The PDK used here is IHP SG13G2 with a modified .lib file: the timing, capacitance and power values were changed, while the .lef, .gds and wire RC files are unchanged. All results below are for the modified .lib, and differ from what the original PDK gives.

$ cat src/rtl/sm4_pkg.sv
// Shared SM4 key-schedule constants, FSM states and the CK / L' helper functions.
package sm4_pkg;

  localparam int SM4_ROUNDS = 32;

  localparam logic [31:0] FK0 = 32'hA3B1BAC6;
  localparam logic [31:0] FK1 = 32'h56AA3350;
  localparam logic [31:0] FK2 = 32'h677D9197;
  localparam logic [31:0] FK3 = 32'hB27022DC;

  typedef enum logic {IDLE, RUN} state_t;

  // CK byte j of round r is (4r+j)*7 mod 256, byte 0 in the MSB position.
  function automatic logic [31:0] ck(input logic [4:0] round);
    logic [31:0] w;
    logic [7:0]  b;
    w = '0;
    for (int j = 0; j < 4; j++) begin
      b = {1'b0, round, 2'b00} + 8'(j);
      b = b * 8'd7;
      w[31-8*j -: 8] = b;
    end
    return w;
  endfunction

  function automatic logic [31:0] l_prime(input logic [31:0] b);
    return b ^ {b[18:0], b[31:19]} ^ {b[8:0], b[31:9]};
  endfunction

endpackage

$ cat src/rtl/sm4_key_round.sv
// One combinational key-schedule round: rk = K0 ^ L'(tau(K1^K2^K3^CK)).
module sm4_key_round
  import sm4_pkg::*;
(
  input  logic [31:0] k0,
  input  logic [31:0] k1,
  input  logic [31:0] k2,
  input  logic [31:0] k3,
  input  logic [31:0] ck_word,
  output logic [31:0] rk
);

  logic [31:0] t;
  logic [31:0] b;

  assign t = k1 ^ k2 ^ k3 ^ ck_word;

  t_change u_tau (.din(t), .dout(b));

  assign rk = k0 ^ l_prime(b);

endmodule

$ cat src/rtl/t_change.sv
// SM4 tau: four parallel byte S-boxes over a 32-bit word.
module sm4_sbox (
  input  logic [7:0] a,
  output logic [7:0] y
);

  localparam logic [0:255][7:0] SBOX = {
    8'hd6, 8'h90, 8'he9, 8'hfe, 8'hcc, 8'he1, 8'h3d, 8'hb7, 8'h16, 8'hb6, 8'h14, 8'hc2, 8'h28, 8'hfb, 8'h2c, 8'h05,
    8'h2b, 8'h67, 8'h9a, 8'h76, 8'h2a, 8'hbe, 8'h04, 8'hc3, 8'haa, 8'h44, 8'h13, 8'h26, 8'h49, 8'h86, 8'h06, 8'h99,
    8'h9c, 8'h42, 8'h50, 8'hf4, 8'h91, 8'hef, 8'h98, 8'h7a, 8'h33, 8'h54, 8'h0b, 8'h43, 8'hed, 8'hcf, 8'hac, 8'h62,
    8'he4, 8'hb3, 8'h1c, 8'ha9, 8'hc9, 8'h08, 8'he8, 8'h95, 8'h80, 8'hdf, 8'h94, 8'hfa, 8'h75, 8'h8f, 8'h3f, 8'ha6,
    8'h47, 8'h07, 8'ha7, 8'hfc, 8'hf3, 8'h73, 8'h17, 8'hba, 8'h83, 8'h59, 8'h3c, 8'h19, 8'he6, 8'h85, 8'h4f, 8'ha8,
    8'h68, 8'h6b, 8'h81, 8'hb2, 8'h71, 8'h64, 8'hda, 8'h8b, 8'hf8, 8'heb, 8'h0f, 8'h4b, 8'h70, 8'h56, 8'h9d, 8'h35,
    8'h1e, 8'h24, 8'h0e, 8'h5e, 8'h63, 8'h58, 8'hd1, 8'ha2, 8'h25, 8'h22, 8'h7c, 8'h3b, 8'h01, 8'h21, 8'h78, 8'h87,
    8'hd4, 8'h00, 8'h46, 8'h57, 8'h9f, 8'hd3, 8'h27, 8'h52, 8'h4c, 8'h36, 8'h02, 8'he7, 8'ha0, 8'hc4, 8'hc8, 8'h9e,
    8'hea, 8'hbf, 8'h8a, 8'hd2, 8'h40, 8'hc7, 8'h38, 8'hb5, 8'ha3, 8'hf7, 8'hf2, 8'hce, 8'hf9, 8'h61, 8'h15, 8'ha1,
    8'he0, 8'hae, 8'h5d, 8'ha4, 8'h9b, 8'h34, 8'h1a, 8'h55, 8'had, 8'h93, 8'h32, 8'h30, 8'hf5, 8'h8c, 8'hb1, 8'he3,
    8'h1d, 8'hf6, 8'he2, 8'h2e, 8'h82, 8'h66, 8'hca, 8'h60, 8'hc0, 8'h29, 8'h23, 8'hab, 8'h0d, 8'h53, 8'h4e, 8'h6f,
    8'hd5, 8'hdb, 8'h37, 8'h45, 8'hde, 8'hfd, 8'h8e, 8'h2f, 8'h03, 8'hff, 8'h6a, 8'h72, 8'h6d, 8'h6c, 8'h5b, 8'h51,
    8'h8d, 8'h1b, 8'haf, 8'h92, 8'hbb, 8'hdd, 8'hbc, 8'h7f, 8'h11, 8'hd9, 8'h5c, 8'h41, 8'h1f, 8'h10, 8'h5a, 8'hd8,
    8'h0a, 8'hc1, 8'h31, 8'h88, 8'ha5, 8'hcd, 8'h7b, 8'hbd, 8'h2d, 8'h74, 8'hd0, 8'h12, 8'hb8, 8'he5, 8'hb4, 8'hb0,
    8'h89, 8'h69, 8'h97, 8'h4a, 8'h0c, 8'h96, 8'h77, 8'h7e, 8'h65, 8'hb9, 8'hf1, 8'h09, 8'hc5, 8'h6e, 8'hc6, 8'h84,
    8'h18, 8'hf0, 8'h7d, 8'hec, 8'h3a, 8'hdc, 8'h4d, 8'h20, 8'h79, 8'hee, 8'h5f, 8'h3e, 8'hd7, 8'hcb, 8'h39, 8'h48
  };

  assign y = SBOX[a];

endmodule

module t_change (
  input  logic [31:0] din,
  output logic [31:0] dout
);

  for (genvar g = 0; g < 4; g++) begin : g_lane
    sm4_sbox u_sbox (.a(din[8*g +: 8]), .y(dout[8*g +: 8]));
  end

endmodule

$ cat src/rtl/sm4_key_expand.sv
// Iterative SM4 key expansion: one round key per clock, streamed and buffered.
module sm4_key_expand
  import sm4_pkg::*;
#(
  parameter int ROUNDS = SM4_ROUNDS
) (
  input  logic         clk,
  input  logic         rst,
  input  logic         key_start,
  input  logic [127:0] key_in,
  output logic         busy,
  output logic         rk_valid,
  output logic [4:0]   rk_index,
  output logic [31:0]  rk_out,
  output logic         done,
  output logic         keys_valid,
  input  logic [4:0]   rd_addr,
  input  logic         rd_dec,
  output logic [31:0]  rd_data
);

  state_t      state, state_nxt;
  logic [4:0]  round;
  logic [31:0] k [4];
  logic [31:0] mem [ROUNDS];
  logic [31:0] rk;
  logic        accept;
  logic        last;

  assign accept = (state == IDLE) && key_start;
  assign last   = (round == 5'(ROUNDS - 1));
  assign busy   = (state == RUN);

  sm4_key_round u_round (
    .k0(k[0]), .k1(k[1]), .k2(k[2]), .k3(k[3]),
    .ck_word(ck(round)),
    .rk(rk)
  );

  always_comb begin
    state_nxt = state;
    case (state)
      IDLE:    if (key_start) state_nxt = RUN;
      RUN:     if (last) state_nxt = IDLE;
      default: state_nxt = IDLE;
    endcase
  end

  always_ff @(posedge clk) begin
    if (rst) begin
      state      <= IDLE;
      round      <= '0;
      rk_valid   <= 1'b0;
      rk_index   <= '0;
      rk_out     <= '0;
      done       <= 1'b0;
      keys_valid <= 1'b0;
    end else begin
      state    <= state_nxt;
      rk_valid <= 1'b0;
      done     <= 1'b0;
      if (accept) begin
        round      <= '0;
        keys_valid <= 1'b0;
      end else if (busy) begin
        round    <= round + 5'd1;
        rk_valid <= 1'b1;
        rk_index <= round;
        rk_out   <= rk;
        done     <= last;
        if (last) keys_valid <= 1'b1;
      end
    end
  end

  // Key state and buffer carry no reset; keys_valid marks their usability.
  always_ff @(posedge clk) begin
    if (!rst) begin
      if (accept) begin
        k[0] <= key_in[127:96] ^ FK0;
        k[1] <= key_in[95:64]  ^ FK1;
        k[2] <= key_in[63:32]  ^ FK2;
        k[3] <= key_in[31:0]   ^ FK3;
      end else if (busy) begin
        k[0]       <= k[1];
        k[1]       <= k[2];
        k[2]       <= k[3];
        k[3]       <= rk;
        mem[round] <= rk;
      end
    end
  end

  // 31-addr is the bitwise complement for a 5-bit index.
  always_ff @(posedge clk) begin
    if (rst) rd_data <= '0;
    else     rd_data <= mem[rd_dec ? ~rd_addr : rd_addr];
  end

endmodule
$ cat config.mk
export PLATFORM = ihp-sg13g2
export DESIGN_NAME = sm4_key_expand
export DESIGN_NICKNAME = d
export VERILOG_FILES = /design/src/rtl/sm4_pkg.sv /design/src/rtl/sm4_key_round.sv /design/src/rtl/t_change.sv /design/src/rtl/sm4_key_expand.sv
export SDC_FILE = /design/constraint.sdc
export NUM_CORES = 2
export LEC_CHECK = 0
export ABC_AREA = 1
export BUFFER_PORTS_ARGS = -buffer_cell sg13g2_buf_2
export CAP_MARGIN = 40
export CELL_PAD_IN_SITES_DETAIL_PLACEMENT = 1
export CELL_PAD_IN_SITES_GLOBAL_PLACEMENT = 2
export CORE_ASPECT_RATIO = 1.25
export CORE_UTILIZATION = 40
export DETAILED_ROUTE_END_ITERATION = 8
export HOLD_SLACK_MARGIN = 0.03
export LIB_FILES = /design/modified/sg13g2_stdcell_typ_1p20V_25C.lib
export PLACE_DENSITY = 0.83
export SYNTH_ARGS = -nofsm -noshare
export SYNTH_HDL_FRONTEND = slang
export SYNTH_HIERARCHICAL = 1
export SYNTH_SLANG_ARGS = --single-unit
$ cat constraint.sdc
create_clock -name clk -period 2.8 [get_ports clk]
set_clock_uncertainty 0.1 [all_clocks]
set_input_delay 0.28 -clock clk [delete_from_list [all_inputs] [get_ports clk]]
set_output_delay 0.28 -clock clk [all_outputs]
set_load 0.01 [all_outputs]
$ cat ihp-sg13g2_excerpts/config.mk
# Excerpt of ihp-sg13g2/config.mk
# The design's config.mk overrides what is set with ?=.
export DONT_USE_CELLS += \
sg13g2_lgcp_1 \
sg13g2_sighold \
sg13g2_slgcp_1 \
sg13g2_dfrbp_2
export IO_PLACER_V ?= Metal2
export IO_PLACER_H ?= Metal3
export MIN_ROUTING_LAYER    ?= Metal2
export MAX_ROUTING_LAYER    ?= Metal5
$ cat ihp-sg13g2_excerpts/tech.lef
# Excerpt of ihp-sg13g2/lef/sg13g2_tech.lef
LAYER Metal2
  TYPE ROUTING ;
  DIRECTION VERTICAL ;
  PITCH 0.48 ;
  WIDTH 0.20 ;
END Metal2
LAYER Metal3
  TYPE ROUTING ;
  DIRECTION HORIZONTAL ;
  PITCH 0.42 ;
  WIDTH 0.20 ;
END Metal3
LAYER Metal4
  TYPE ROUTING ;
  DIRECTION VERTICAL ;
  PITCH 0.48 ;
  WIDTH 0.20 ;
END Metal4
LAYER Metal5
  TYPE ROUTING ;
  DIRECTION HORIZONTAL ;
  PITCH 0.42 ;
  WIDTH 0.20 ;
END Metal5
# Excerpt of ihp-sg13g2/lef/sg13g2_stdcell.lef
SITE CoreSite
  CLASS CORE ;
  SIZE 0.48 BY 3.78 ;
END CoreSite
$ cat ihp-sg13g2_excerpts/setRC.tcl
# Excerpt of ihp-sg13g2/setRC.tcl
# kohm/um and pF/um, for estimates until the routed wires are extracted.
set_layer_rc -layer Metal2 -resistance 2.53519E-03 -capacitance 1.69121E-04
set_layer_rc -layer Metal3 -resistance 1.54329E-03 -capacitance 1.82832E-04
set_layer_rc -layer Metal4 -resistance 6.31424E-04 -capacitance 1.66454E-04
set_layer_rc -layer Metal5 -resistance 6.84051E-04 -capacitance 8.57431E-05
set_wire_rc -signal -resistance 2.07259E-03 -capacitance 1.73072E-04
set_wire_rc -clock -resistance 2.48603E-03 -capacitance 1.44812E-04
$ cat ihp-sg13g2_excerpts/modified/cells.lib
/* modified .lib: these are not the original PDK's values */
/* An excerpt, not the whole library; the values are the modified ones that the flow read. Cells:
   for some kinds of gate, the type with the most instances after synthesis. Some cells of the worst
   setup path after layout are included. Some of that path's arcs have their delay table, with only
   the index points near the path's slews and loads. Of an arc's conditions, only those that set its
   delay on the path are kept. The other tables are samples, cut to their first index points.
   Everything else is left out. */
/* /design/modified/sg13g2_stdcell_typ_1p20V_25C.lib (modified) */
library (sg13g2_stdcell_typ_1p20V_25C) {
  delay_model : table_lookup;
  capacitive_load_unit (1,pf);
  leakage_power_unit : "1pW";
  time_unit : "1ns";
  voltage_unit : "1V";
  input_threshold_pct_fall : 50;
  input_threshold_pct_rise : 50;
  nom_voltage : 1.2;
  output_threshold_pct_fall : 50;
  output_threshold_pct_rise : 50;
  slew_lower_threshold_pct_fall : 20;
  slew_lower_threshold_pct_rise : 20;
  slew_upper_threshold_pct_fall : 80;
  slew_upper_threshold_pct_rise : 80;
  power_lut_template (POWER_7x7ds1) {
    variable_1 : input_transition_time;
    variable_2 : total_output_net_capacitance;
  }
  lu_table_template (TIMING_DELAY_7x7ds1) {
    variable_1 : input_net_transition;
    variable_2 : total_output_net_capacitance;
  }
  power_lut_template (passive_POWER_7x1ds1) {
    variable_1 : input_transition_time;
  }
  cell (sg13g2_a21oi_1) {
    area : 9.072;
    cell_leakage_power : 277.034;
    pin (Y) {
      direction : "output";
      function : "!((A1*A2)+B1)";
      internal_power () {
        related_pin : "B1";
        rise_power (POWER_7x7ds1) {
          index_1 ("0.0186, 0.0966, 0.174");
          index_2 ("0.001, 0.0234, 0.039");
          values ( \
            "0.00149925, 0.00179838, 0.00177079", \
            "0.00145951, 0.00163201, 0.00166412", \
            "0.00156246, 0.00158083, 0.00162061" \
          );
        }
      }
    }
    pin (A1) {
      direction : "input";
      capacitance : 0.00310434;
    }
    pin (A2) {
      direction : "input";
      capacitance : 0.00314097;
    }
    pin (B1) {
      direction : "input";
      capacitance : 0.00296464;
    }
  }
  cell (sg13g2_a21oi_2) {
    area : 14.5152;
    pin (Y) {
      direction : "output";
      function : "!((A1*A2)+B1)";
      timing () {
        related_pin : "B1";
        timing_sense : negative_unate;
        timing_type : combinational;
        when : "(A1 * !A2)";
        cell_fall (TIMING_DELAY_7x7ds1) {
          index_1 ("0.0186, 0.0966");
          index_2 ("0.001, 0.0468");
          values ( \
            "0.0182369, 0.0672579", \
            "0.0359108, 0.109189" \
          );
        }
      }
    }
    pin (A1) {
      direction : "input";
      capacitance : 0.00598743;
    }
    pin (A2) {
      direction : "input";
      capacitance : 0.00626269;
    }
    pin (B1) {
      direction : "input";
      capacitance : 0.00580931;
    }
  }
  cell (sg13g2_and2_1) {
    area : 9.072;
    cell_leakage_power : 224.304;
    pin (X) {
      direction : "output";
      function : "(A*B)";
      timing () {
        related_pin : "A";
        timing_sense : positive_unate;
        timing_type : combinational;
        cell_rise (TIMING_DELAY_7x7ds1) {
          index_1 ("0.0186, 0.0966, 0.174");
          index_2 ("0.001, 0.0234, 0.039");
          values ( \
            "0.0855238, 0.174256, 0.230633", \
            "0.127048, 0.217036, 0.273315", \
            "0.154298, 0.245352, 0.301922" \
          );
        }
      }
    }
    pin (A) {
      direction : "input";
      capacitance : 0.0020849;
    }
    pin (B) {
      direction : "input";
      capacitance : 0.00207962;
    }
  }
  cell (sg13g2_buf_16) {
    area : 45.36;
    pin (X) {
      direction : "output";
      function : "A";
      timing () {
        related_pin : "A";
        timing_sense : positive_unate;
        timing_type : combinational;
        cell_fall (TIMING_DELAY_7x7ds1) {
          index_1 ("0.0186, 0.0966, 0.174");
          index_2 ("0.001, 0.3744");
          values ( \
            "0.0536545, 0.110126", \
            "0.0851334, 0.142705", \
            "0.106034, 0.165341" \
          );
        }
      }
    }
    pin (A) {
      direction : "input";
      capacitance : 0.0180729;
    }
  }
  cell (sg13g2_buf_2) {
    area : 9.072;
    cell_leakage_power : 390.322;
    pin (X) {
      direction : "output";
      function : "A";
    }
    pin (A) {
      direction : "input";
      capacitance : 0.00277642;
    }
  }
  cell (sg13g2_dfrbpq_1) {
    area : 48.9888;
    cell_leakage_power : 806.615;
    pin (Q) {
      direction : "output";
      function : "IQ";
    }
    pin (CLK) {
      direction : "input";
      capacitance : 0.00285277;
      internal_power () {
        rise_power (passive_POWER_7x1ds1) {
          index_1 ("0.0186, 0.0966, 0.174");
          values ( \
            "0.0082851, 0.00799537, 0.00801517" \
          );
        }
      }
    }
    pin (D) {
      direction : "input";
      capacitance : 0.00146221;
    }
    pin (RESET_B) {
      direction : "input";
      capacitance : 0.00523926;
    }
    ff (IQ,IQN) {
      clear : "RESET_B'";
      clocked_on : "CLK";
      next_state : "D";
    }
  }
  cell (sg13g2_dfrbpq_2) {
    area : 50.8032;
    pin (Q) {
      direction : "output";
      function : "IQ";
      timing () {
        related_pin : "CLK";
        timing_sense : non_unate;
        timing_type : rising_edge;
        cell_rise (TIMING_DELAY_7x7ds1) {
          index_1 ("0.0186, 0.0966");
          index_2 ("0.001, 0.0468");
          values ( \
            "0.147382, 0.210536", \
            "0.180425, 0.243571" \
          );
        }
      }
    }
    pin (CLK) {
      direction : "input";
      capacitance : 0.00286243;
    }
    pin (D) {
      direction : "input";
      capacitance : 0.00146598;
    }
    pin (RESET_B) {
      direction : "input";
      capacitance : 0.00528464;
    }
    ff (IQ,IQN) {
      clear : "RESET_B'";
      clocked_on : "CLK";
      next_state : "D";
    }
  }
  cell (sg13g2_inv_1) {
    area : 5.4432;
    cell_leakage_power : 163.808;
    pin (Y) {
      direction : "output";
      function : "!(A)";
    }
    pin (A) {
      direction : "input";
      capacitance : 0.00309685;
    }
  }
  cell (sg13g2_inv_2) {
    area : 7.2576;
    pin (Y) {
      direction : "output";
      function : "!(A)";
      timing () {
        related_pin : "A";
        timing_sense : negative_unate;
        timing_type : combinational;
        cell_rise (TIMING_DELAY_7x7ds1) {
          index_1 ("0.0186, 0.0966, 0.174");
          index_2 ("0.001, 0.0468");
          values ( \
            "0.0168089, 0.079244", \
            "0.0316437, 0.119113", \
            "0.0388469, 0.150499" \
          );
        }
      }
    }
    pin (A) {
      direction : "input";
      capacitance : 0.00612887;
    }
  }
  cell (sg13g2_nand2_1) {
    area : 7.2576;
    cell_leakage_power : 120.243;
    pin (Y) {
      direction : "output";
      function : "!(A*B)";
      internal_power () {
        related_pin : "B";
        rise_power (POWER_7x7ds1) {
          index_1 ("0.0186, 0.0966");
          index_2 ("0.001, 0.0234, 0.039");
          values ( \
            "0.00143861, 0.00154742, 0.00152922", \
            "0.00132611, 0.00144703, 0.00145086" \
          );
        }
      }
    }
    pin (A) {
      direction : "input";
      capacitance : 0.00216445;
    }
    pin (B) {
      direction : "input";
      capacitance : 0.00223359;
    }
  }
  cell (sg13g2_nand2_2) {
    area : 10.8864;
    pin (Y) {
      direction : "output";
      function : "!(A*B)";
      timing () {
        related_pin : "A";
        timing_sense : negative_unate;
        timing_type : combinational;
        cell_rise (TIMING_DELAY_7x7ds1) {
          index_1 ("0.0186, 0.0966");
          index_2 ("0.001, 0.0468, 0.078");
          values ( \
            "0.0186048, 0.0788907, 0.11836", \
            "0.0354644, 0.11771, 0.158549" \
          );
        }
      }
    }
    pin (A) {
      direction : "input";
      capacitance : 0.00419372;
    }
    pin (B) {
      direction : "input";
      capacitance : 0.00428485;
    }
  }
  cell (sg13g2_nor2_1) {
    area : 7.2576;
    cell_leakage_power : 124.385;
    pin (Y) {
      direction : "output";
      function : "!(A+B)";
    }
    pin (A) {
      direction : "input";
      capacitance : 0.00231092;
    }
    pin (B) {
      direction : "input";
      capacitance : 0.00221849;
    }
  }
  cell (sg13g2_nor2_2) {
    area : 10.8864;
    pin (Y) {
      direction : "output";
      function : "!(A+B)";
      timing () {
        related_pin : "B";
        timing_sense : negative_unate;
        timing_type : combinational;
        cell_rise (TIMING_DELAY_7x7ds1) {
          index_1 ("0.0186, 0.0966, 0.174, 0.3294");
          index_2 ("0.001, 0.0234");
          values ( \
            "0.0282654, 0.0903787", \
            "0.0469423, 0.12125", \
            "0.0565529, 0.147068", \
            "0.0698811, 0.186547" \
          );
        }
      }
    }
    pin (A) {
      direction : "input";
      capacitance : 0.00441052;
    }
    pin (B) {
      direction : "input";
      capacitance : 0.00425928;
    }
  }
  cell (sg13g2_o21ai_1) {
    area : 9.072;
    cell_leakage_power : 196.292;
    pin (Y) {
      direction : "output";
      function : "!((A1+A2)*B1)";
      timing () {
        related_pin : "A1";
        timing_sense : negative_unate;
        timing_type : combinational;
        cell_rise (TIMING_DELAY_7x7ds1) {
          index_1 ("0.0186, 0.0966");
          index_2 ("0.001, 0.0234, 0.039");
          values ( \
            "0.0929097, 0.310842, 0.460068", \
            "0.132534, 0.355884, 0.505504" \
          );
        }
      }
    }
    pin (A1) {
      direction : "input";
      capacitance : 0.00269724;
    }
    pin (A2) {
      direction : "input";
      capacitance : 0.00267248;
    }
    pin (B1) {
      direction : "input";
      capacitance : 0.0025677;
    }
  }
  cell (sg13g2_tiehi) {
    area : 7.2576;
    cell_leakage_power : 90.0025;
    pin (L_HI) {
      direction : "output";
      function : "1";
    }
  }
  cell (sg13g2_xor2_1) {
    area : 14.5152;
    cell_leakage_power : 280.922;
    pin (X) {
      direction : "output";
      function : "(A^B)";
      timing () {
        related_pin : "B";
        timing_sense : positive_unate;
        timing_type : combinational;
        when : "!A";
        cell_rise (TIMING_DELAY_7x7ds1) {
          index_1 ("0.0186, 0.0966");
          index_2 ("0.001, 0.0234, 0.039");
          values ( \
            "0.107048, 0.290786, 0.41787", \
            "0.151832, 0.338675, 0.466836" \
          );
        }
      }
    }
    pin (A) {
      direction : "input";
      capacitance : 0.0053431;
    }
    pin (B) {
      direction : "input";
      capacitance : 0.00477612;
    }
  }
}
The following results are with the modified .lib, not the original.
Use of the excerpt's cells after synthesis:

Cells by type
* nand2_1: number 2490, area 18071.4 µm²
* nor2_1: number 1492, area 10828.3 µm²
* inv_1: number 1395, area 7593.3 µm²
* dfrbpq_1: number 1230, area 60256.2 µm²
* a21oi_1: number 1218, area 11049.7 µm²
* nand2_2: number 483, area 5258.1 µm²
* buf_2: number 388, area 3519.9 µm²
* nor2_2: number 217, area 2362.3 µm²
* o21ai_1: number 195, area 1769.0 µm²
* inv_2: number 56, area 406.4 µm²
* buf_16: number 21, area 952.6 µm²
* a21oi_2: number 8, area 116.1 µm²
* xor2_1: number 6, area 87.1 µm²
* and2_1: number 1, area 9.1 µm²
* tiehi: number 1, area 7.3 µm²
* other types (17): number 2197, area 21472.4 µm²
* all cells: number 11398, area 143759.4 µm²

Worst setup path after layout, arc by arc:

Extracted parasitics: loads include the wires, and delays are computed at the effective capacitance, not at the whole load.

* path type: flip-flop to flip-flop
* launch clock arrival: 0.3605 ns

Arc by arc
* dfrbpq_2: timing arc CLK to Q, edge in and out rise to rise, input wire delay 0.0000 ns, slew at the input 0.0211 ns, fanout 4, load capacitance 0.0261 pF, arc delay 0.1827 ns
* buf_8: timing arc A to X, edge in and out rise to rise, input wire delay 0.0006 ns, slew at the input 0.0567 ns, fanout 2, load capacitance 0.0288 pF, arc delay 0.0724 ns
* inv_8: timing arc A to Y, edge in and out rise to fall, input wire delay 0.0003 ns, slew at the input 0.0244 ns, fanout 2, load capacitance 0.0109 pF, arc delay 0.0190 ns
* nand2_2: timing arc A to Y, edge in and out fall to rise, input wire delay 0.0001 ns, slew at the input 0.0109 ns, fanout 2, load capacitance 0.0140 pF, arc delay 0.0334 ns
* nand2_2: timing arc A to Y, edge in and out rise to fall, input wire delay 0.0002 ns, slew at the input 0.0440 ns, fanout 2, load capacitance 0.0108 pF, arc delay 0.0522 ns
* xnor2_1: timing arc B to Y, edge in and out fall to fall, input wire delay 0.0001 ns, slew at the input 0.0423 ns, fanout 2, load capacitance 0.0122 pF, arc delay 0.1823 ns
* nor2_2: timing arc B to Y, edge in and out fall to rise, input wire delay 0.0001 ns, slew at the input 0.1265 ns, fanout 1, load capacitance 0.0144 pF, arc delay 0.0990 ns
* inv_4: timing arc A to Y, edge in and out rise to fall, input wire delay 0.0001 ns, slew at the input 0.0827 ns, fanout 2, load capacitance 0.0088 pF, arc delay 0.0338 ns
* nand2_2: timing arc A to Y, edge in and out fall to rise, input wire delay 0.0001 ns, slew at the input 0.0219 ns, fanout 4, load capacitance 0.0165 pF, arc delay 0.0400 ns
* xor2_1: timing arc B to X, edge in and out rise to rise, input wire delay 0.0001 ns, slew at the input 0.0480 ns, fanout 1, load capacitance 0.0296 pF, arc delay 0.3586 ns
* buf_2: timing arc A to X, edge in and out rise to rise, input wire delay 0.0014 ns, slew at the input 0.3813 ns, fanout 2, load capacitance 0.0178 pF, arc delay 0.1611 ns
* nand2_2: timing arc A to Y, edge in and out rise to fall, input wire delay 0.0004 ns, slew at the input 0.0494 ns, fanout 2, load capacitance 0.0129 pF, arc delay 0.0585 ns
* [... 11 more ...]
* buf_8: timing arc A to X, edge in and out rise to rise, input wire delay 0.0003 ns, slew at the input 0.0704 ns, fanout 6, load capacitance 0.0616 pF, arc delay 0.0877 ns
* buf_1: timing arc A to X, edge in and out rise to rise, input wire delay 0.0034 ns, slew at the input 0.0380 ns, fanout 1, load capacitance 0.0064 pF, arc delay 0.0627 ns
* nand2_2: timing arc A to Y, edge in and out rise to fall, input wire delay 0.0001 ns, slew at the input 0.0302 ns, fanout 2, load capacitance 0.0140 pF, arc delay 0.0549 ns
* inv_2: timing arc A to Y, edge in and out fall to rise, input wire delay 0.0001 ns, slew at the input 0.0485 ns, fanout 1, load capacitance 0.0070 pF, arc delay 0.0318 ns
* nor2_2: timing arc B to Y, edge in and out rise to fall, input wire delay 0.0001 ns, slew at the input 0.0248 ns, fanout 1, load capacitance 0.0114 pF, arc delay 0.0318 ns
* nand2_2: timing arc A to Y, edge in and out fall to rise, input wire delay 0.0002 ns, slew at the input 0.0288 ns, fanout 1, load capacitance 0.0099 pF, arc delay 0.0330 ns
* nand2_2: timing arc A to Y, edge in and out rise to fall, input wire delay 0.0001 ns, slew at the input 0.0302 ns, fanout 2, load capacitance 0.0168 pF, arc delay 0.0606 ns
* buf_8: timing arc A to X, edge in and out fall to fall, input wire delay 0.0002 ns, slew at the input 0.0558 ns, fanout 3, load capacitance 0.0983 pF, arc delay 0.0923 ns
* buf_16: timing arc A to X, edge in and out fall to fall, input wire delay 0.0101 ns, slew at the input 0.0500 ns, fanout 5, load capacitance 0.0940 pF, arc delay 0.0778 ns
* buf_8: timing arc A to X, edge in and out fall to fall, input wire delay 0.0048 ns, slew at the input 0.0300 ns, fanout 4, load capacitance 0.0219 pF, arc delay 0.0644 ns
* nor2_2: timing arc B to Y, edge in and out fall to rise, input wire delay 0.0000 ns, slew at the input 0.0202 ns, fanout 1, load capacitance 0.0112 pF, arc delay 0.0569 ns
* a21oi_2: timing arc B1 to Y, edge in and out rise to fall, input wire delay 0.0002 ns, slew at the input 0.0619 ns, fanout 1, load capacitance 0.0043 pF, arc delay 0.0326 ns

* arrival: 3.1056 ns
* data required time: 2.9741 ns
* setup slack: -0.1315 ns

The following results are with the modified .lib, not the original.
==> metrics.cfg <==
[setup_path]
startpoint_type=flip-flop
cpMaxStageDelayCell=xor2_1
crit_arrival_ps=3110
r2r_cells=34
slowest_delay_ps=360
crit_type=reg2reg
cp_max_fo=8
crit_top_cell=nand2_2
cp_num_buf_inv=13
timing.rr.start=round[2]
crit_path_end_kind=flip-flop
r2r_slack_ps=-130
cp.required_ps=2970
worstReg2RegEnd=mem[8][2]
critical-path-top-delay-family=simple AND/OR/NAND/NOR gates

[floorplanning]
rows=176
die_h_um=705
placeableCoreArea_um2=356000
dieArea_um2=403000
die_w_um=571
pin_count=210
start_util_pct=40.3
taps=0

[cts]
clk_pin_slew_ps=20
cts_buffer_depth=4
root_buffer=buf_16
clkSinkCount=1230
cts_buffers=203
clk_latency_ps=390
cts_tree=done
htreeDepth=5

[worst_hold_path]
holdPathEnd=mem[23][7]
min_from=mem[23][7]
worstHoldPathCells=2
worstHoldPathType=reg2reg

[timing]
fmax_mhz=341
fin_crit_sh_pct=105
rsz0062_at_grt=true
max_slew_margin_pct=61.5
worst_slew_pin_slew_ps=966
finalHoldViolCount=0
fin_hold_ws_ps=144
fin_ws_ps=-132
setup_violations=258
period_needed_ps=2930
drv_fanout=1
slew_viol_final=0

[routing]
viasPerCell=5.72
dr_wl_metal4_mm=26.0
routed_wl_mm=430
drtIter0Drc=5096
vias=80357
avgRoutedWirePerCell_um=30.6
drtAntennaViolNets=0
wl_metal3_mm=168
first_pass_iters=5
top_layer=Metal5
drc_errors=0
wl_metal2_mm=235

[synthesis]
syn_avg_cell_area_um2=12.6
synth_cell_types=32
synth-seq-area-share_pct=41.9
synth_area_leader_cell=dfrbpq_1
synth_cells=11398
synth-main-ff-cell=dfrbpq_1
synth_area_um2=144000
synth_seq_cells=1230
synthTopCellsByArea=dfrbpq_1 42%, nand2_1 13%, nand3_1 9.3%, a21oi_1 7.7%, nor2_1 7.5%
yosysTopAreaCellShare_pct=41.9
ys_warn_count=9

[job]
cap_viol_max_count=0

[layout]
final_cell_mix=2317 x nand2_1, 1473 x nand3_1, 1354 x inv_1
final_common_cell=nand2_1
n_fill_cell=26083
drive_gt1_share_pct=17.4
nets=14178
area_delta_synth_final_pct=24.2

[global_route]
groute.usage.overall_pct=13.4
grt_start_max_net_pins=17
grt-ovfl-total=0
grt_pass1_vias=81957
antenna_found_initial=10
grt_pass1_wl_mm=631

[status]
status=complete, but fails checks
failed_checks=max-fanout violations, negative setup slack

[power]
power.density_nw_per_um2=561
leakagePower_nw=17400
peakVddDrop_mv=69.2
report.power.total_mw=100

[placed_design]
dp_hpwl_mm=345
io_buffers=209
gp_congestion=0.584

area by class of cell:
type / count / area, um2 / area share, %
flip-flops and latches: 1230 / 60300 / 33.7
multi-input cells: 7857 / 68000 / 38.1
inverters: 1480 / 8600 / 4.82
repair buffers: 2023 / 23200 / 13.0
clock inverters: 1 / 7.26 / 0.00406
clock buffers: 209 / 9480 / 5.31
diodes: 3 / 16.3 / 0.00914
tie cells: 1246 / 9040 / 5.06
cells in the mapped netlist, types with 20 or more instances:
master / count
nand2_1: 2490
nor2_1: 1492
a21oi_1: 1218
o21ai_1: 195
inv_2: 56
a22oi_1: 26
buf_8: 81
nand2b_1: 121
nor3_1: 24
buf_1: 269
dfrbpq_1: 1230
nand2_2: 483
nor2_2: 217
nor3_2: 20
nand3_1: 1473
nor2b_1: 61
buf_16: 21
inv_1: 1395
buf_4: 70
buf_2: 388
worst max path at each step:
| stage | from | end | slack (ps) | depth (start not counted) |
|---|---|---|---|---|
| 2_1_floorplan | round[2] | mem[19][31] | 270 | 31 |
| 3_3_place_gp | round[2] | mem[29][3] | -310 | 32 |
| 3_5_place_dp | round[2] | mem[5][12] | -350 | 33 |
| 4_1_cts | round[2] | mem[15][2] | -90 | 34 |
| 5_1_grt | round[2] | rk_out[30] | -280 | 32 |
| 6_report | round[2] | mem[8][2] | -130 | 34 |
worst reg2reg max path, delay by kind of cell (launching register included):
| family | cells | stage delay (ps) |
|---|---|---|
| DFF | 1 | 180 |
| xor gates and xnor gates | 2 | 540 |
| buffers and inverters | 13 | 870 |
| and+or+nand+nor | 18 | 1100 |
| AOI/OAI and AO/OA | 1 | 30 |
where the power goes:
group          total [mW]  internal [mW]  switching (mW)
Combinational        63.4           29.8            33.6
Sequential           19.5           18.7           0.754
Clock                17.2           11.3            5.92
cell families (layout without fill, tap and decap cells):
logic type	count (synthesis)	in the layout	share of synthesized area [%]
compound gates	1447	1447	9.19
xor+xnor	11	11	0.111
flops	1230	1230	41.9
other cells	2	1249	0.0101
simple gates	6399	6399	36.4
buf+inv	2309	3713	12.4
routing by layer:
metal / up-vias / track usage [%]
Metal1: 40532 / -
Metal5: - / 0.000836
Metal2: 37250 / 35.1
Metal4: 32 / 1.10
Metal3: 2543 / 19.0
flip-flops by register name (all words and copies together), names as in the netlist:
name,cells
mem,1024
rk_index,5
round,5
rk_valid,1
k,128
rd_data,32
done,1
busy,1
rk_out,32
keys_valid,1
what timing repair did:
item	in CTS	in global routing
gates cloned	0	0
setup buffers	66	75
endpoints found under the setup margin	1078	1088
resized for setup	485	438
pin swaps	117	141
hold endpoints to repair	122	0
hold buffers	117	0
through the flow:
step | TNS [ps] | instances | area (um2) | utilization (%) | worst slack (ps)
after floorplan | 0 | 12642 | 153000 | - | 267
after global placement | -146440 | 13595 | 160000 | 45.0 | -311
after detailed placement | -205070 | 13596 | 160000 | 45.0 | -352
after CTS | -11050 | 13982 | 176000 | 49.3 | -93.8
after global routing | -154690 | 14047 | 179000 | 50.1 | -275
final | -12510 | 14049 | 179000 | 50.1 | -132
No activity file was read; power rests on OpenSTA's default activity.
